==> config.mk <==
export PLATFORM = asap7
export DESIGN_NAME = rom_arbiter
export DESIGN_NICKNAME = d
export VERILOG_FILES = /design/src/rtl/rom_arbiter.sv
export SDC_FILE = /design/constraint.sdc
export NUM_CORES = 1
export LEC_CHECK = 0
export ABC_AREA = 1
export BUFFER_PORTS_ARGS = -buffer_cell BUFx2_ASAP7_75t_R
export CAP_MARGIN = 20
export CORE_UTILIZATION = 35
export CORNER = BC
export DETAILED_ROUTE_END_ITERATION = 7
export PLACE_DENSITY = 0.68
export SYNTH_ARGS = -nofsm -noshare
export SYNTH_HDL_FRONTEND = slang
export SYNTH_SLANG_ARGS = --single-unit
export TNS_END_PERCENT = 5
==> constraint.sdc <==
# times in ps, capacitances in fF
create_clock -name i_clk -period 240 [get_ports i_clk]
set_clock_uncertainty 5 [all_clocks]
set_input_delay 24 -clock i_clk [delete_from_list [all_inputs] [get_ports i_clk]]
set_output_delay 24 -clock i_clk [all_outputs]
set_load 0.5 [all_outputs]
==> src/rtl/rom_arbiter.sv <==
// rtl/rom_arbiter.sv - two-port (fetch/load) arbiter in front of a combinational ROM
//
// Purpose: accepts one read request per cycle from the fetch or load port,
// registers the ROM word index, and returns the ROM word one cycle later.
// Fetch has priority; a starvation counter forces a load grant after
// STARVE_LIMIT consecutive load denials. Build macro ROM_ARB_RR_EN replaces
// this with round-robin arbitration (no starvation counter).
//
// Ports:
//   i_clk, i_rst_n                      clock, async active-low reset
//   i_if_req/i_if_addr/o_if_ack         fetch request, byte address, accept
//   o_if_valid/o_if_data                fetch response pulse and data
//   i_ld_req/i_ld_addr/o_ld_ack         load request, byte address, accept
//   o_ld_valid/o_ld_data                load response pulse and data
//   o_rom_addr/i_rom_data               registered word index / ROM data
//   o_err                               response was misaligned or out of range
module rom_arbiter #(
    parameter int DATA_WIDTH   = 32,
    parameter int ADDR_WIDTH   = 32,
    parameter int ROM_WORDS    = 1024,
    parameter int STARVE_LIMIT = 4
) (
    input  logic                  i_clk,
    input  logic                  i_rst_n,
    input  logic                  i_if_req,
    input  logic [ADDR_WIDTH-1:0] i_if_addr,
    output logic                  o_if_ack,
    output logic                  o_if_valid,
    output logic [DATA_WIDTH-1:0] o_if_data,
    input  logic                  i_ld_req,
    input  logic [ADDR_WIDTH-1:0] i_ld_addr,
    output logic                  o_ld_ack,
    output logic                  o_ld_valid,
    output logic [DATA_WIDTH-1:0] o_ld_data,
    output logic [ADDR_WIDTH-1:0] o_rom_addr,
    input  logic [DATA_WIDTH-1:0] i_rom_data,
    output logic                  o_err
);

    typedef enum logic [1:0] {IDLE, BUSY_IF, BUSY_LD} state_e;

    state_e                state_q, state_d;
    logic [ADDR_WIDTH-1:0] rom_addr_q, rom_addr_d;
    logic                  err_q, err_d;
    logic [DATA_WIDTH-1:0] if_data_q, ld_data_q;

    logic                  pick_ld;
    logic                  grant_if, grant_ld;
    logic [ADDR_WIDTH-1:0] sel_addr, sel_word;
    logic                  sel_bad;

`ifdef ROM_ARB_RR_EN
    // Remembers which port won last; it loses the next contested cycle.
    // Resets to "load last" so fetch wins the first contest.
    logic last_ld_q, last_ld_d;

    assign pick_ld   = i_ld_req && (!i_if_req || !last_ld_q);
    assign last_ld_d = grant_ld ? 1'b1 : (grant_if ? 1'b0 : last_ld_q);

    always_ff @(posedge i_clk or negedge i_rst_n) begin
        if (!i_rst_n) last_ld_q <= 1'b1;
        else          last_ld_q <= last_ld_d;
    end
`else
    localparam int CW = $clog2(STARVE_LIMIT + 1);

    logic [CW-1:0] starve_q, starve_d;
    logic          starve_hit;

    assign starve_hit = (starve_q == CW'(STARVE_LIMIT));
    assign pick_ld    = i_ld_req && (!i_if_req || starve_hit);

    // Counts consecutive cycles a held load request was denied.
    always_comb begin
        starve_d = starve_q;
        if (!i_ld_req || grant_ld) starve_d = '0;
        else if (!starve_hit)      starve_d = starve_q + 1'b1;
    end

    always_ff @(posedge i_clk or negedge i_rst_n) begin
        if (!i_rst_n) starve_q <= '0;
        else          starve_q <= starve_d;
    end
`endif

    // Acks are gated by reset so nothing is accepted while held in reset.
    assign grant_ld = i_rst_n && pick_ld;
    assign grant_if = i_rst_n && i_if_req && !pick_ld;
    assign o_if_ack = grant_if;
    assign o_ld_ack = grant_ld;

    assign sel_addr = grant_ld ? i_ld_addr : i_if_addr;
    assign sel_word = sel_addr >> 2;
    assign sel_bad  = (sel_addr[1:0] != 2'b00) || (sel_word >= ADDR_WIDTH'(ROM_WORDS));

    always_comb begin
        state_d    = IDLE;
        rom_addr_d = rom_addr_q;
        err_d      = 1'b0;
        if (grant_if) begin
            state_d    = BUSY_IF;
            rom_addr_d = sel_word;
            err_d      = sel_bad;
        end else if (grant_ld) begin
            state_d    = BUSY_LD;
            rom_addr_d = sel_word;
            err_d      = sel_bad;
        end
    end

    always_ff @(posedge i_clk or negedge i_rst_n) begin
        if (!i_rst_n) begin
            state_q    <= IDLE;
            rom_addr_q <= '0;
            err_q      <= 1'b0;
        end else begin
            state_q    <= state_d;
            rom_addr_q <= rom_addr_d;
            err_q      <= err_d;
        end
    end

    // The response cycle is the BUSY state itself: ROM data is presented
    // combinationally during the valid pulse and captured into the hold
    // register at its closing edge, so the output keeps its last value.
    assign o_if_valid = (state_q == BUSY_IF);
    assign o_ld_valid = (state_q == BUSY_LD);
    assign o_if_data  = o_if_valid ? (err_q ? '0 : i_rom_data) : if_data_q;
    assign o_ld_data  = o_ld_valid ? (err_q ? '0 : i_rom_data) : ld_data_q;
    assign o_rom_addr = rom_addr_q;
    assign o_err      = err_q;

    always_ff @(posedge i_clk or negedge i_rst_n) begin
        if (!i_rst_n) begin
            if_data_q <= '0;
            ld_data_q <= '0;
        end else begin
            if (o_if_valid) if_data_q <= o_if_data;
            if (o_ld_valid) ld_data_q <= o_ld_data;
        end
    end

endmodule

# Yosys cells after proc, flatten, opt, wreduce, memory -nomap -nowiden
# Cells that the tools add are included.
[classes] n_addsub=1 order_cmp=1 eq_ne=4 muxes=12 n_reduce_logical=12
[op_table] op="$mux 32" n=6
[op_table] op="$ge 30x11->1 const B" n=1
[op_table] op="$mux 3" n=2
[op_table] op="$logic_and 1x1->1" n=4
[op_table] op="$mux 2" n=2
[op_table] op="$reduce_bool 2->1" n=2
[op_table] op="$add 3x1->3 const B" n=1
[op_table] op="$eq 3x3->1 const B" n=1
[op_table] op="$logic_not 1->1" n=3
[op_table] op="$logic_or 1x1->1" n=3
[op_table] op="$eq 2x1->1 const B" n=1
[op_table] op="$eq 2x2->1 const B" n=1
[op_table] op="$mux 1" n=2
[op_table] op="$ne 2x1->1 const B" n=1
[word_totals] reg_bits=102 input_bits=100 output_inout_bits=101 elab_cells=36

# Longest topological paths before layout
# Gate-level depths: netlist (run 1).
[depth] word_depth=9 depth_mapped=11 ltp_nobuf=10

# Worst setup path before layout (run 1)
# No wires, ideal clock.
[synth_path] path_kind="register to register" startpoint="register starve_q[0]" endpoint="register err_q (netlist: o_err)" setup_time_ps=15.3 arrival_ps=193.7 required_time_ps=219.7 path_slack_ps=26.0 path_stages_with_launch=12 path_buffers=2 period_less_slack_ps=214.0 cell_sequence="DFFASRHQNx1 -> NAND2x2 -> OAI21x1 -> NAND3x2 -> BUFx6f -> BUFx12f -> NOR2x1 -> NOR2x1 -> NOR2x1 -> NAND3x1 -> NOR2x1 -> AOI21x1"
[synth_between] elab_chain_cells=9 elab_cells_between_ends=12 cone_classes="1 x order compare; 1 x eq/ne; 3 x mux; 7 x reduce/logical"
[synth_lines] item="start, declared" line="67" text="logic [CW-1:0] starve_q, starve_d;"
[synth_lines] item="start signal, assigned" line="82" text="else starve_q <= starve_d;"
[synth_lines] item="$eq 3x3->1 (*)" line="70" text="assign starve_hit = (starve_q == CW'(STARVE_LIMIT));"
[synth_lines] item="$logic_or 1x1->1 (*)" line="71" text="assign pick_ld = i_ld_req && (!i_if_req || starve_hit);"
[synth_lines] item="$logic_and 1x1->1 (*)" line="71"
[synth_lines] item="$logic_and 1x1->1" line="87" text="assign grant_ld = i_rst_n && pick_ld;"
[synth_lines] item="$mux 32" line="92" text="assign sel_addr = grant_ld ? i_ld_addr : i_if_addr;"
[synth_lines] item="$ge 30x11->1 / $reduce_bool 2->1 (equally long branches)" line="94" text="assign sel_bad = (sel_addr[1:0] != 2'b00) || (sel_word >= ADDR_WIDTH'(ROM_WORDS));"
[synth_lines] item="$logic_or 1x1->1" line="94"
[synth_lines] item="$mux 1" line="104" text="end else if (grant_ld) begin"
[synth_lines] item="$mux 1 (*)" line="100" text="if (grant_if) begin"
[synth_lines] item="named net err_d" line="44" text="logic err_q, err_d;"
[synth_lines] item="end signal, assigned" line="119" text="err_q <= err_d;"
[synth_lines] item="end, declared" line="44"
# Mark *: on every way through the listed nets, which the timed path passes. The rest lies on a longest branch.
# A chain may end at the register's enable or synchronous reset.

# Worst setup path in the final report (run 1)
[layout_path] startpoint="register state_q[1]" endpoint="output port o_if_data[6]"
[layout_between] elab_chain_cells=2
[layout_lines] item="start, declared" line="42" text="state_e state_q, state_d;"
[layout_lines] item="start signal, assigned" line="117" text="state_q <= state_d;"
[layout_lines] item="$eq 2x1->1" line="126" text="assign o_if_valid = (state_q == BUSY_IF);"
[layout_lines] item="$mux 32" line="128" text="assign o_if_data = o_if_valid ? (err_q ? '0 : i_rom_data) : if_data_q;"
[layout_lines] item="end, declared" line="29" text="output logic [DATA_WIDTH-1:0] o_if_data,"
# No other way between the ends.

==> impl_summary.txt, run 1 <==
----------------------------------------------------
[STA]
  Worst slew pin tran ... 145 ps
  Final TNS setup ... 0 ps
  Final worst-path cycle share ... 97.2%
  Final slew viol count ... 0
  Hold Vio Cnt, Final ... 0
  Worst slew margin relative to its limit ... 54.8%
  RSZ-0062 raised after global routing ... true
  Final setup violation count ... 0
  Fmax achieved ... 4290 MHz
  Tmin final ... 233 ps

[Finish]
  Total of fill cells in the finished design ... 1240
  Syn-to-layout area delta ... 32.8%
  Fraction of final layout cells sized beyond drive strength 1 ... 33.8%
  Count of nets after finishing ... 1057
  Number of antenna cells inserted ... 0
  Core utilization of the finished layout ... 47.4%

[Setup path]
  Crit-path leading delay family ... buffers and inverters
  CP Launch Type ... flip-flop
  Slowest stage cell, crit path ... DFFASRHQNx1
  Count of buffer and inverter cells on the critical path ... 3
  Worst endpoint data arrival time ... 204 ps
  Worst EP required ... 211 ps
  Critical-path cell list ... INVx1, NOR2x1, BUFx10, AND3x1, AO21x1, BUFx3
  Critical path class ... flip-flop to primary output
  CP Capture Type ... primary output
  Peak fanout along the critical path ... 33
  Peak per-stage delay on the critical path ... 43 ps

[Min path]
  Class of the tightest hold or removal check ... input pin to flip-flop

[Routing]
  Via-to-Cell Ratio ... 6.12
  Routed via count ... 6560
  Remaining routing DRC violations ... 0
  Detailed Route WL ... 1960 µm
  Antenna-violating nets left ... 0
  Routed wirelength normalized by instance count ... 1.83 µm
  Amount of wire on M3 after detailed routing ... 878 µm
  Total length of routed M4 wires ... 252 µm
  M2 wire length ... 742 µm
  Iteration-0 DRC Markers ... 77
  DRT Pass-1 Iters ... 4

[Clock network]
  CTS HTree Levels ... 3
  Buffer depth of the longest clock path ... 2
  Number of buffers inserted during clock tree synthesis ... 9
  Number of clock sinks seen by CTS ... 100
  Root buffer cell ... BUFx4
  CTS clock-pin slew for the worst setup and hold paths ... 24 ps
  CTS tree ... built
  Clock network latency to the later pin of the worst-skew pair ... 49 ps

[Placement]
  Port buffer count ... 198
  Placed wire-length estimate after detailed placement ... 1420 µm
  Routability Congestion ... 0.532

[Pwr]
  IR drop worst, VDD ... 3550 µV
  Lkg Pwr ... 0.0506 µW
  Power per Cell Area ... 14900 nW/µm²

[Global route]
  Global router's overall resource usage ... 7.89%
  Grt ovf ... 0
  Wire length of the first global-routing pass ... 2950 µm
  Largest net degree at the start of global routing ... 66
  Vias in the first global route ... 6060

[Die]
  Standard-cell rows ... 55
  Core region area ... 223 µm²
  Die Span Y ... 17.1 µm
  Starting Density ... 35.7%
  Horizontal die dimension ... 17.1 µm
  Count of pins on the block boundary ... 201
  Die Footprint ... 291 µm²

[Job]
  Number of maximum-capacitance constraint violations ... 0

[Status]
  Status ... finished clean

[Yosys]
  Number of unique standard cell types used by synthesis ... 28
  Cell Area, Synth ... 79.5 µm²
  Mean instance size in the synthesized netlist ... 0.128 µm²
  Synthesized flop and latch total ... 100
  Number of warnings printed during yosys synthesis ... 1
  Post-Syn Instances ... 623
  Portion of the post-synthesis area used by sequential elements ... 47.7%

----------------------------------------------------
cell usage after synthesis:
master,number,area [µm²]
AO21x1,166,14.5
INVx1,122,5.34
DFFASRHQNx1,100,37.9
AND3x1,67,5.86
NOR2x1,46,4.02
AND2x2,32,2.80
BUFx2,32,2.33
AOI21x1,18,2.10
NAND2x1,9,0.787
AO32x1,3,0.350
BUFx4f,3,0.350
BUFx6f,3,0.437
OA21x2,3,0.306
INVx2,2,0.117
NAND3x1,2,0.321
OAI21x1,2,0.233
OR2x2,2,0.175
BUFx12f,1,0.262
BUFx3,1,0.0875
INVx3,1,0.0729
NAND2x2,1,0.146
NAND3x2,1,0.292
NOR2x2,1,0.146
NOR3x1,1,0.160
OA211x2,1,0.117
TIEHIx1,1,0.0437
TIELOx1,1,0.0437
XOR2x2,1,0.160
registers in the layout (all words and copies together) (netlist names):
signal      flops
o_err           1
if_data_q      32
ld_data_q      32
starve_q        3
state_q         2
o_rom_addr     30
path summary, 6_finish.rpt:
kind                                            from  cells after the start                    endpoint  slack (ps)
min in group asynchronous                    i_rst_n                      3  o_rom_addr[10]$_DFFE_PN0P_           6
min reg2reg                o_rom_addr[1]$_DFFE_PN0P_                      1   o_rom_addr[1]$_DFFE_PN0P_          35
max reg2reg                  starve_q[1]$_DFFE_PN0P_                     10             o_err$_DFF_PN0_          14
min                                    i_ld_addr[10]                      5   o_rom_addr[8]$_DFFE_PN0P_           2
max                             state_q[1]$_DFF_PN0_                      6                o_if_data[6]           7
max in group asynchronous                    i_rst_n                      3  o_rom_addr[14]$_DFFE_PN0P_         159
power by group:
group	internal, µW	total, µW	switching, µW
logic	294	558	264
clock network	149	367	218
registers	613	645	32.5
total	1060	1570	515
area by class of cell:
cell class | count | area, µm² | area share [%]
Tap cell | 110 | 3.21 | 3.04
Tie cell | 102 | 4.46 | 4.23
Sequential cell | 100 | 37.9 | 35.9
Multi-Input combinational cell | 356 | 32.5 | 30.8
Clock inverter | 5 | 0.408 | 0.387
Inverter | 125 | 5.57 | 5.27
Clock buffer | 11 | 1.33 | 1.26
Timing Repair Buffer | 263 | 20.2 | 19.1
logic make-up (layout without fill, tap and decap cells):
kind of cell / count (synthesis) / after routing / share of synthesized area (%)
XOR/XNOR: 1 / 1 / 0.202
other: 2 / 102 / 0.110
AO/OA/AOI/OAI: 193 / 193 / 22.2
AND/OR/NAND/NOR: 162 / 162 / 18.5
flip-flops: 100 / 100 / 47.7
buffers and inverters: 165 / 404 / 11.3
worst register-to-register path, delay by kind of cell (launching register included):
| family | cells | stage delay, ps |
|---|---|---|
| and+or+nand+nor | 7 | 102 |
| DFF | 1 | 56 |
| buffers and inverters | 1 | 30 |
| AOI/OAI and AO/OA | 2 | 22 |
layout by cell type (no fill, tap or decap):
cell type,Yosys,layout
AND2x2,32,32
AND3x1,67,67
AO21x1,166,166
AO32x1,3,3
AOI21x1,18,18
BUFx10,0,1
BUFx12,0,3
BUFx2,32,238
BUFx3,1,14
BUFx4,0,11
BUFx4f,3,4
BUFx6f,3,2
BUFx8,0,1
DFFASRHQNx1,100,100
INVx1,122,121
INVx2,2,1
INVx3,1,5
INVx4,0,3
NAND2x1,9,9
NAND2x2,1,1
NAND3x1,2,2
NAND3x2,1,1
NOR2x1,46,46
NOR2x2,1,1
NOR3x1,1,1
OA211x2,1,1
OA21x2,3,3
OAI21x1,2,2
OR2x2,2,2
TIEHIx1,1,100
TIELOx1,1,2
XOR2x2,1,1
timing repair:
action	in CTS	in global routing
setup buffers	2	1
cloned	0	2
setup endpoints to repair	33	65
endpoints found under the hold margin	78	0
pin swaps	0	3
hold buffers	43	0
gates resized for setup	5	15
through the flow:
stage / hold slack, ps / total power [µW] / cell area (µm²) / instances / setup WS (ps)
after floorplan: 2.10 / 997 / 83.9 / 723 / 26.0
final: 2.05 / 1570 / 106 / 1072 / 6.80
after global placement: 25.2 / 1190 / 99.8 / 1008 / 16.6
after global routing: 0.423 / 1630 / 106 / 1072 / -3.74
after detailed placement: 24.8 / 1200 / 99.8 / 1008 / 13.8
after CTS: 0.304 / 1570 / 105 / 1069 / 0.459
routing by layer:
layer	share of wire, %	global-route usage [%]
M2	38	17.8
M3	45	14.6
M4	13	4.01
M5	4.3	2.76
M6	0	0
M7	0	0
Note: power is estimated with default switching activity, not from simulation.
==> inputs of run 2 (changes only) <==
==> constraint.sdc (replaced) <==
# times in ps, capacitances in fF
create_clock -name i_clk -period 240 [get_ports i_clk]
set_clock_uncertainty 5 [all_clocks]
set_input_delay 24 -clock i_clk [delete_from_list [all_inputs] [get_ports i_clk]]
set_output_delay 24 -clock i_clk [all_outputs]
set_load 10 [all_outputs]
==> run 2 against run 1 <==
Against the previous run: power increased by 26%; critical path depth unchanged; register-to-register slack hardly changed; hold slack better by 1.2 ps; final area rose by 3.9%; critical path type unchanged; critical endpoint is now o_ld_data[8].
==> impl_summary.txt, run 2 (synthesis results as in run 1) <==
----------------------------------------------------
[Finish]
  Syn-to-layout area delta ... 38.1%
  Count of nets after finishing ... 1065 (+0.76%)
  Leading cell type in the layout, fill and taps excluded ... BUFx2
  Number of antenna cells inserted ... 0 (unchanged)
  Most frequent cells in the layout ... BUFx2, AO21x1, INVx1
  Fraction of final layout cells sized beyond drive strength 1 ... 34.8% (+0.99 points)

[Die]
  Die Span Y ... 17.1 µm (unchanged)
  Standard-cell rows ... 55 (unchanged)
  Horizontal die dimension ... 17.1 µm (unchanged)
  Starting Density ... 35.7% (unchanged)
  Core region area ... 223 µm² (unchanged)
  Die Footprint ... 291 µm² (unchanged)
  Count of pins on the block boundary ... 201 (unchanged)

[Setup path]
  Startpoint of the most critical register-to-register path ... starve_q[1]$_DFFE_PN0P_
  Source of the critical timing path ... state_q[1]$_DFF_PN0_
  Reg-to-reg endpoint ... o_err$_DFF_PN0_
  CP Capture Type ... primary output
  Peak fanout along the critical path ... 23 (-30%)
  CP Launch Type ... flip-flop
  Reg2reg path depth ... 11 (+1)
  Flop-to-flop setup slack ... 14 ps (about the same)
  Critical path class ... flip-flop to primary output
  Capturing instance or port of the critical path ... o_ld_data[8]
  Worst endpoint data arrival time ... 204 ps (about the same)
  Worst EP required ... 211 ps (about the same)

[Pwr]
  Share of power burned in combinational logic ... 50.3% (+15 points)
  Lkg Pwr ... 0.0560 µW (+10%)
  Design internal power ... 1110 µW (+4.7%)
  Power share of the sequential group ... 32.6% (-8.5 points)
  Switching power total ... 874 µW (+70%)
  IR drop worst, VDD ... 4990 µV (+41%)
  Power per Cell Area ... 18000 nW/µm² (+21%)
  Overall Power ... 1980 µW (+26%)
  Sw frac ... 44.1% (+11 points)
  Clock group share of total power ... 17.0% (-6.4 points)

[Routing]
  Routed via count ... 6666 (+1.6%)
  Iteration-0 DRC Markers ... 130 (+69%)
  Antenna-violating nets left ... 0 (unchanged)
  Detailed Route WL ... 2030 µm (+3.7%)
  Routed wirelength normalized by instance count ... 1.88 µm (+3.1%)
  Remaining routing DRC violations ... 0 (unchanged)
  DRT Pass-1 Iters ... 4 (unchanged)
  Via-to-Cell Ratio ... 6.18 (+0.96%)

[STA]
  Tmin final ... 233 ps (+0.175 ps)
  RSZ-0062 raised after global routing ... true
  Final worst-path cycle share ... 97.2% (about the same)
  Hold Vio Cnt, Final ... 0 (unchanged)
  Worst setup margin ... 6.63 ps (-0.175 ps)
  Fmax achieved ... 4290 MHz (about the same)
  Worst slew pin tran ... 125 ps (-19.7 ps)
  Final slew viol count ... 0 (unchanged)
  Final setup violation count ... 0 (unchanged)
  Worst slew margin relative to its limit ... 60.9% (+6.2 points)

[Clock network]
  Number of buffers inserted during clock tree synthesis ... 9 (unchanged)
  Clock network latency to the later pin of the worst-skew pair ... 49 ps (about the same)
  Buffer depth of the longest clock path ... 2 (unchanged)
  CTS clock-pin slew for the worst setup and hold paths ... 22 ps (-2 ps)
  Root buffer cell ... BUFx4
  CTS tree ... built
  CTS HTree Levels ... 3 (unchanged)
  Number of clock sinks seen by CTS ... 100 (unchanged)

[Global route]
  Wire length of the first global-routing pass ... 3010 µm (+2.2%)
  Vias in the first global route ... 6134 (+1.2%)
  Global router's overall resource usage ... 8.11% (+0.22 points)
  Largest net degree at the start of global routing ... 66 (unchanged)
  Grt ovf ... 0 (unchanged)

[Placement]
  Routability Congestion ... 0.537 (+0.83%)
  Placed wire-length estimate after detailed placement ... 1420 µm (about the same)
  Port buffer count ... 198 (unchanged)
  Post-placement setup slack ... 12.8 ps (-1.04 ps)

[Min path]
  Class of the tightest hold or removal check ... input pin to flip-flop

[Job]
  Number of maximum-capacitance constraint violations ... 0 (unchanged)

[Status]
  Status ... finished clean

----------------------------------------------------
-- run 2: cell count changes in the layout (fill, tap and decap cells not counted), sizes merged --
cell  delta
BUF      +9
INV      -2
-- run 2: per-stage QoR --
step                      setup TNS [ps]  utilization [%]  std cells  hold WS (ps)  area, µm²
final                                  0             49.2       1079          3.26        110
after CTS                          -11.4             48.0       1069          1.42        107
after detailed placement               0             44.9       1007          23.0        100
after floorplan                        0                -        723          2.10       83.9
after global routing               -21.6             49.2       1079          1.09        110
after global placement                 0             44.9       1007          22.8        100
-- run 2: what timing repair did --
item / in CTS / in global routing
endpoints found under the hold margin: 73 / 2
endpoints found under the setup margin: 65 / 60
gates cloned: 1 / 3
hold buffers: 42 / 2
pin swaps: 5 / 13
setup buffers: 4 / 5
gates resized for setup: 90 / 51
-- run 2: critical path, cell delays in order, from the launching register on --
cell,delay (ps)
DFFASRHQNx1,46
INVx2,12
AND2x4,18
BUFx12f,17
AND3x1,22
AO21x1,14
BUFx4f,19
-- run 2: how the worst min path moves through the flow --
stage / slack [ps] / end / start / cells past startpoint
floorplan: 2 / if_data_q[0]$_DFFE_PN0P_ / i_rst_n / 0
global placement: 23 / o_rom_addr[14]$_DFFE_PN0P_ / i_rst_n / 1
detailed placement: 23 / o_rom_addr[14]$_DFFE_PN0P_ / i_rst_n / 1
CTS: 1 / o_rom_addr[9]$_DFFE_PN0P_ / i_ld_addr[11] / 5
global route: 1 / o_rom_addr[9]$_DFFE_PN0P_ / i_ld_addr[11] / 5
finish: 3 / o_rom_addr[9]$_DFFE_PN0P_ / i_ld_addr[11] / 5
-- run 2: metal layers --
layer / vias to the layer above / wire length (µm) / part of all wire [%] / track usage, %
M1: 2556 / - / - / -
M2: 3551 / 743 / 37 / 18.2
M3: 469 / 923 / 45 / 15.1
M4: 90 / 270 / 13 / 3.88
M5: 0 / 93 / 4.6 / 2.91
M6: 0 / 0 / 0 / 0
M7: - / 0 / 0 / 0
-- run 2: final cells by class --
| type | instances | area, µm² |
|---|---|---|
| Inverter | 125 | 5.58 |
| Multi-Input combinational cell | 356 | 32.8 |
| Timing Repair Buffer | 271 | 24.2 |
| Clock buffer | 12 | 1.24 |
| Sequential cell | 100 | 37.9 |
| Tap cell | 110 | 3.21 |
| Fill cell | 1163 | 113 |
| Tie cell | 102 | 4.46 |
| Clock inverter | 3 | 0.277 |
-- run 2: power groups by stage --
| stage | sequential, µW | clock (µW) | combinational, µW |
|---|---|---|---|
| CTS | 646 | 344 | 960 |
| finish | 646 | 337 | 997 |
| detailed placement | 662 | 0 | 898 |
| global placement | 660 | 0 | 896 |
| global route | 650 | 360 | 1030 |
| floorplan | 658 | 0 | 698 |
==> inputs of run 3 (changes only) <==
--- a/config.mk
+++ b/config.mk
@@ -5,13 +5,13 @@
 export SDC_FILE = /design/constraint.sdc
 export NUM_CORES = 1
 export LEC_CHECK = 0
-export ABC_AREA = 1
 export BUFFER_PORTS_ARGS = -buffer_cell BUFx2_ASAP7_75t_R
 export CAP_MARGIN = 20
+export CORE_MARGIN = 2
 export CORE_UTILIZATION = 35
 export CORNER = BC
 export DETAILED_ROUTE_END_ITERATION = 7
-export PLACE_DENSITY = 0.68
+export PLACE_DENSITY = 0.69
 export SYNTH_ARGS = -nofsm -noshare
 export SYNTH_HDL_FRONTEND = slang
 export SYNTH_SLANG_ARGS = --single-unit
==> run 3 against run 2 <==
Against the previous run: the run now ends with negative setup slack unresolved; register-to-register slack better by 9 ps; critical path depth stayed put; via count is 1.2% higher; non-clock buffer count is 59 higher; sequential share of layout area is 1.5 points lower; critical path type unchanged.
==> impl_summary.txt, run 3 <==
----------------------------------------------------
[Finish]
  Post-Layout Cell Count ... 1078 (-0.093%)
  Count of nets after finishing ... 1065 (unchanged)
  Syn-to-layout area delta ... 48.7%
  Post-route cell area ... 115 µm² (+4.7%)
  Core utilization of the finished layout ... 53.3% (+4.0 points)
  Most frequent cells in the layout ... BUFx2, AO21x1, DFFASRHQNx1, TIEHIx1, INVx1
  Leading cell type in the layout, fill and taps excluded ... BUFx2
  Fraction of final layout cells sized beyond drive strength 1 ... 47.2% (+12 points)
  Total of fill cells in the finished design ... 1096 (-5.8%)
  Number of antenna cells inserted ... 0 (unchanged)

[Yosys]
  Post-Syn Instances ... 561 (-10%)
  Top flip-flop cell by instance count after synthesis ... DFFASRHQNx1
  Cell Area, Synth ... 77.3 µm² (-2.8%)
  Most used standard cell by instance count after synthesis ... AO21x1
  Portion of the post-synthesis area used by sequential elements ... 49.1% (+1.4 points)
  Mean instance size in the synthesized netlist ... 0.138 µm² (+8.0%)
  Number of unique standard cell types used by synthesis ... 28 (unchanged)
  Synth area leader ... DFFASRHQNx1
  Ranking of synthesized cells by instance count ... AO21x1, DFFASRHQNx1, INVx1
  Share of Yosys cell area claimed by the top area cell type ... 49.1% (+1.4 points)
  Number of warnings printed during yosys synthesis ... 1 (unchanged)
  Synthesized flop and latch total ... 100 (unchanged)
  Fraction of synthesis flops using an asynchronous set or reset pin ... 100% (unchanged)
  Leading post-synthesis cells by cell area ... DFFASRHQNx1, AO21x1, NOR2x1

[Die]
  Starting Density ... 35.8% (+0.16 points)
  Core region area ... 216 µm² (-3.2%)
  Die Footprint ... 356 µm² (+22%)
  Standard-cell rows ... 54 (-1.8%)
  Count of pins on the block boundary ... 201 (unchanged)
  Horizontal die dimension ... 18.9 µm (+10%)
  Die Span Y ... 18.9 µm (+10%)

[STA]
  Post-Route Hold Slack ... 2.39 ps (-0.872 ps)
  Final worst-path cycle share ... 100% (+3.1 points)
  Fmax achieved ... 4150 MHz (-3.1%)
  Hold Vio Cnt, Final ... 0 (unchanged)
  Tmin final ... 241 ps (+7.40 ps)
  Final setup violation count ... 4 (+4)
  Worst slew pin tran ... 124 ps (-0.882 ps)
  Worst slew margin relative to its limit ... 61.2% (+0.28 points)
  Worst setup margin ... -0.773 ps (-7.40 ps)
  Final slew viol count ... 0 (unchanged)
  RSZ-0062 raised after global routing ... true

[Pwr]
  Share of power burned in combinational logic ... 50.0% (-0.3 points)
  Switching power total ... 894 µW (+2.3%)
  Power per Cell Area ... 18400 nW/µm² (+1.9%)
  Sw frac ... 42.3% (-1.8 points)
  IR drop worst, VDD ... 4410 µV (-12%)
  Power share of the sequential group ... 31.8% (-0.8 points)
  Clock group share of total power ... 18.2% (+1.2 points)
  Lkg Pwr ... 0.0605 µW (+8.1%)
  Design internal power ... 1220 µW (+10%)

[Setup path]
  Flop-to-flop setup slack ... 23 ps (+9 ps)
  Critical path class ... flip-flop to primary output
  Peak fanout along the critical path ... 31 (+35%)
  Worst EP required ... 211 ps (about the same)
  CP Capture Type ... primary output
  Worst endpoint data arrival time ... 212 ps (+7 ps)
  CP Launch Type ... flip-flop

[Placement]
  Placed wire-length estimate after detailed placement ... 1540 µm (+8.7%)
  Post-placement setup slack ... 32.3 ps (+19.5 ps)
  Port buffer count ... 198 (unchanged)
  Area after DPL ... 97.7 µm² (-2.3%)
  Routability Congestion ... 0.550 (+2.5%)
  Placed Cells incl. Taps ... 943 (-6.4%)

[Global route]
  Vias in the first global route ... 6200 (+1.1%)
  Grt ovf ... 0 (unchanged)
  Largest net degree at the start of global routing ... 85 (+29%)
  Wire length of the first global-routing pass ... 3320 µm (+10%)
  Global router's overall resource usage ... 7.14% (-0.96 points)

[Routing]
  Via-to-Cell Ratio ... 6.26 (+1.3%)
  Iteration-0 DRC Markers ... 183 (+41%)
  Remaining routing DRC violations ... 0 (unchanged)
  Detailed Route WL ... 2190 µm (+8.0%)
  Routed wirelength normalized by instance count ... 2.03 µm (+8.1%)
  Antenna-violating nets left ... 0 (unchanged)
  DRT Pass-1 Iters ... 3 (-1)
  Routed via count ... 6746 (+1.2%)

[Clock network]
  Number of buffers inserted during clock tree synthesis ... 9 (unchanged)
  Clock network latency to the later pin of the worst-skew pair ... 50 ps (about the same)
  CTS clock-pin slew for the worst setup and hold paths ... 22 ps (about the same)
  CTS tree ... built
  Number of clock sinks seen by CTS ... 100 (unchanged)
  Buffer depth of the longest clock path ... 2 (unchanged)
  Root buffer cell ... BUFx4
  CTS HTree Levels ... 3 (unchanged)

[Status]
  Status ... finished with violations
  Violations in the final reports ... negative setup slack

[Min path]
  Class of the tightest hold or removal check ... input pin to flip-flop

[Job]
  Number of maximum-capacitance constraint violations ... 0 (unchanged)

----------------------------------------------------
## run 3: changes by cell type after synthesis, sizes merged, moves of 6 or more
| cell | previous run | this run |
|---|---|---|
| AND2 | 32 | 40 |
| AND3 | 67 | 2 |
| AO21 | 166 | 138 |
| INV | 125 | 73 |
| NAND2 | 10 | 2 |
| NOR2 | 47 | 66 |
| OA21 | 3 | 9 |
| OA211 | 1 | 18 |
| OA22 | 0 | 7 |
| OR3 | 0 | 25 |
| OR4 | 0 | 8 |
## run 3: routing by layer
layer / wire [µm] / vias to the layer above / track usage [%]
M7: 0 / - / 0
M6: 0 / 0 / 0
M5: 101 / 0 / 2.56
M4: 280 / 107 / 3.50
M3: 992 / 487 / 13.6
M2: 819 / 3584 / 15.4
M1: - / 2568 / -
## run 3: power groups by stage
stage                     Sequential (µW)  Combinational, µW  Clock (µW)
after global routing                  675               1090         408
after floorplan                       671                697           0
after detailed placement              676                894           0
after CTS                             661               1020         391
after global placement                676                891           0
final                                 671               1060         384
## run 3: path summary, 6_finish.rpt
kind	to	startpoint	cells past startpoint
worst max-delay path	o_if_data[29]	state_q[0]$_DFF_PN0_	6
worst min register to register	ld_data_q[7]$_DFFE_PN0P_	ld_data_q[7]$_DFFE_PN0P_	2
worst min-delay path	o_rom_addr[29]$_DFFE_PN0P_	i_if_addr[31]	5
min in group asynchronous	o_rom_addr[2]$_DFFE_PN0P_	i_rst_n	3
max in group asynchronous	o_rom_addr[19]$_DFFE_PN0P_	i_rst_n	3
worst max register to register	o_rom_addr[12]$_DFFE_PN0P_	starve_q[1]$_DFFE_PN0P_	7
## run 3: metrics by stage
stage          TNS [ps]  power (µW)
6_report          -2.49        2110
3_5_place_dp          0        1570
4_1_cts           -54.9        2080
5_1_grt            -337        2180
2_1_floorplan         0        1370
3_3_place_gp          0        1570
## run 3: logic make-up (layout without fill, tap and decap cells)
logic type / count (synthesis) / in the layout / share of synthesized area [%]
flops: 100 / 100 / 49.1
simple gates: 149 / 151 / 17.3
buf+inv: 112 / 419 / 8.43
xor+xnor: 1 / 1 / 0.208
other cells: 2 / 102 / 0.113
compound gates: 197 / 197 / 24.9
## run 3: area by class of cell
cell class | count | area (µm²) | area share (%)
Tie cell | 102 | 4.46 | 3.88
Clock inverter | 4 | 0.350 | 0.305
Timing Repair Buffer | 330 | 29.7 | 25.9
Clock buffer | 12 | 1.50 | 1.31
Inverter | 73 | 3.31 | 2.88
Tap cell | 108 | 3.15 | 2.74
Multi-Input combinational cell | 349 | 34.5 | 30.0
Sequential cell | 100 | 37.9 | 33.0
## run 3: repair_timing
action | CTS | global route
hold endpoints to repair | 113 | 6
resized for setup | 144 | 71
setup buffers | 6 | 6
pin swaps | 3 | 7
hold buffers | 96 | 6
endpoints found under the setup margin | 62 | 66
cloned | 4 | 4
## run 3: worst max-delay path, cell delays in order (launching register included)
cell and delay [ps]:
DFFASRHQNx1 45, INVx2 13, AND2x4 23, BUFx12f 19, NOR2x1 14, AO21x1 19
BUFx4f 19
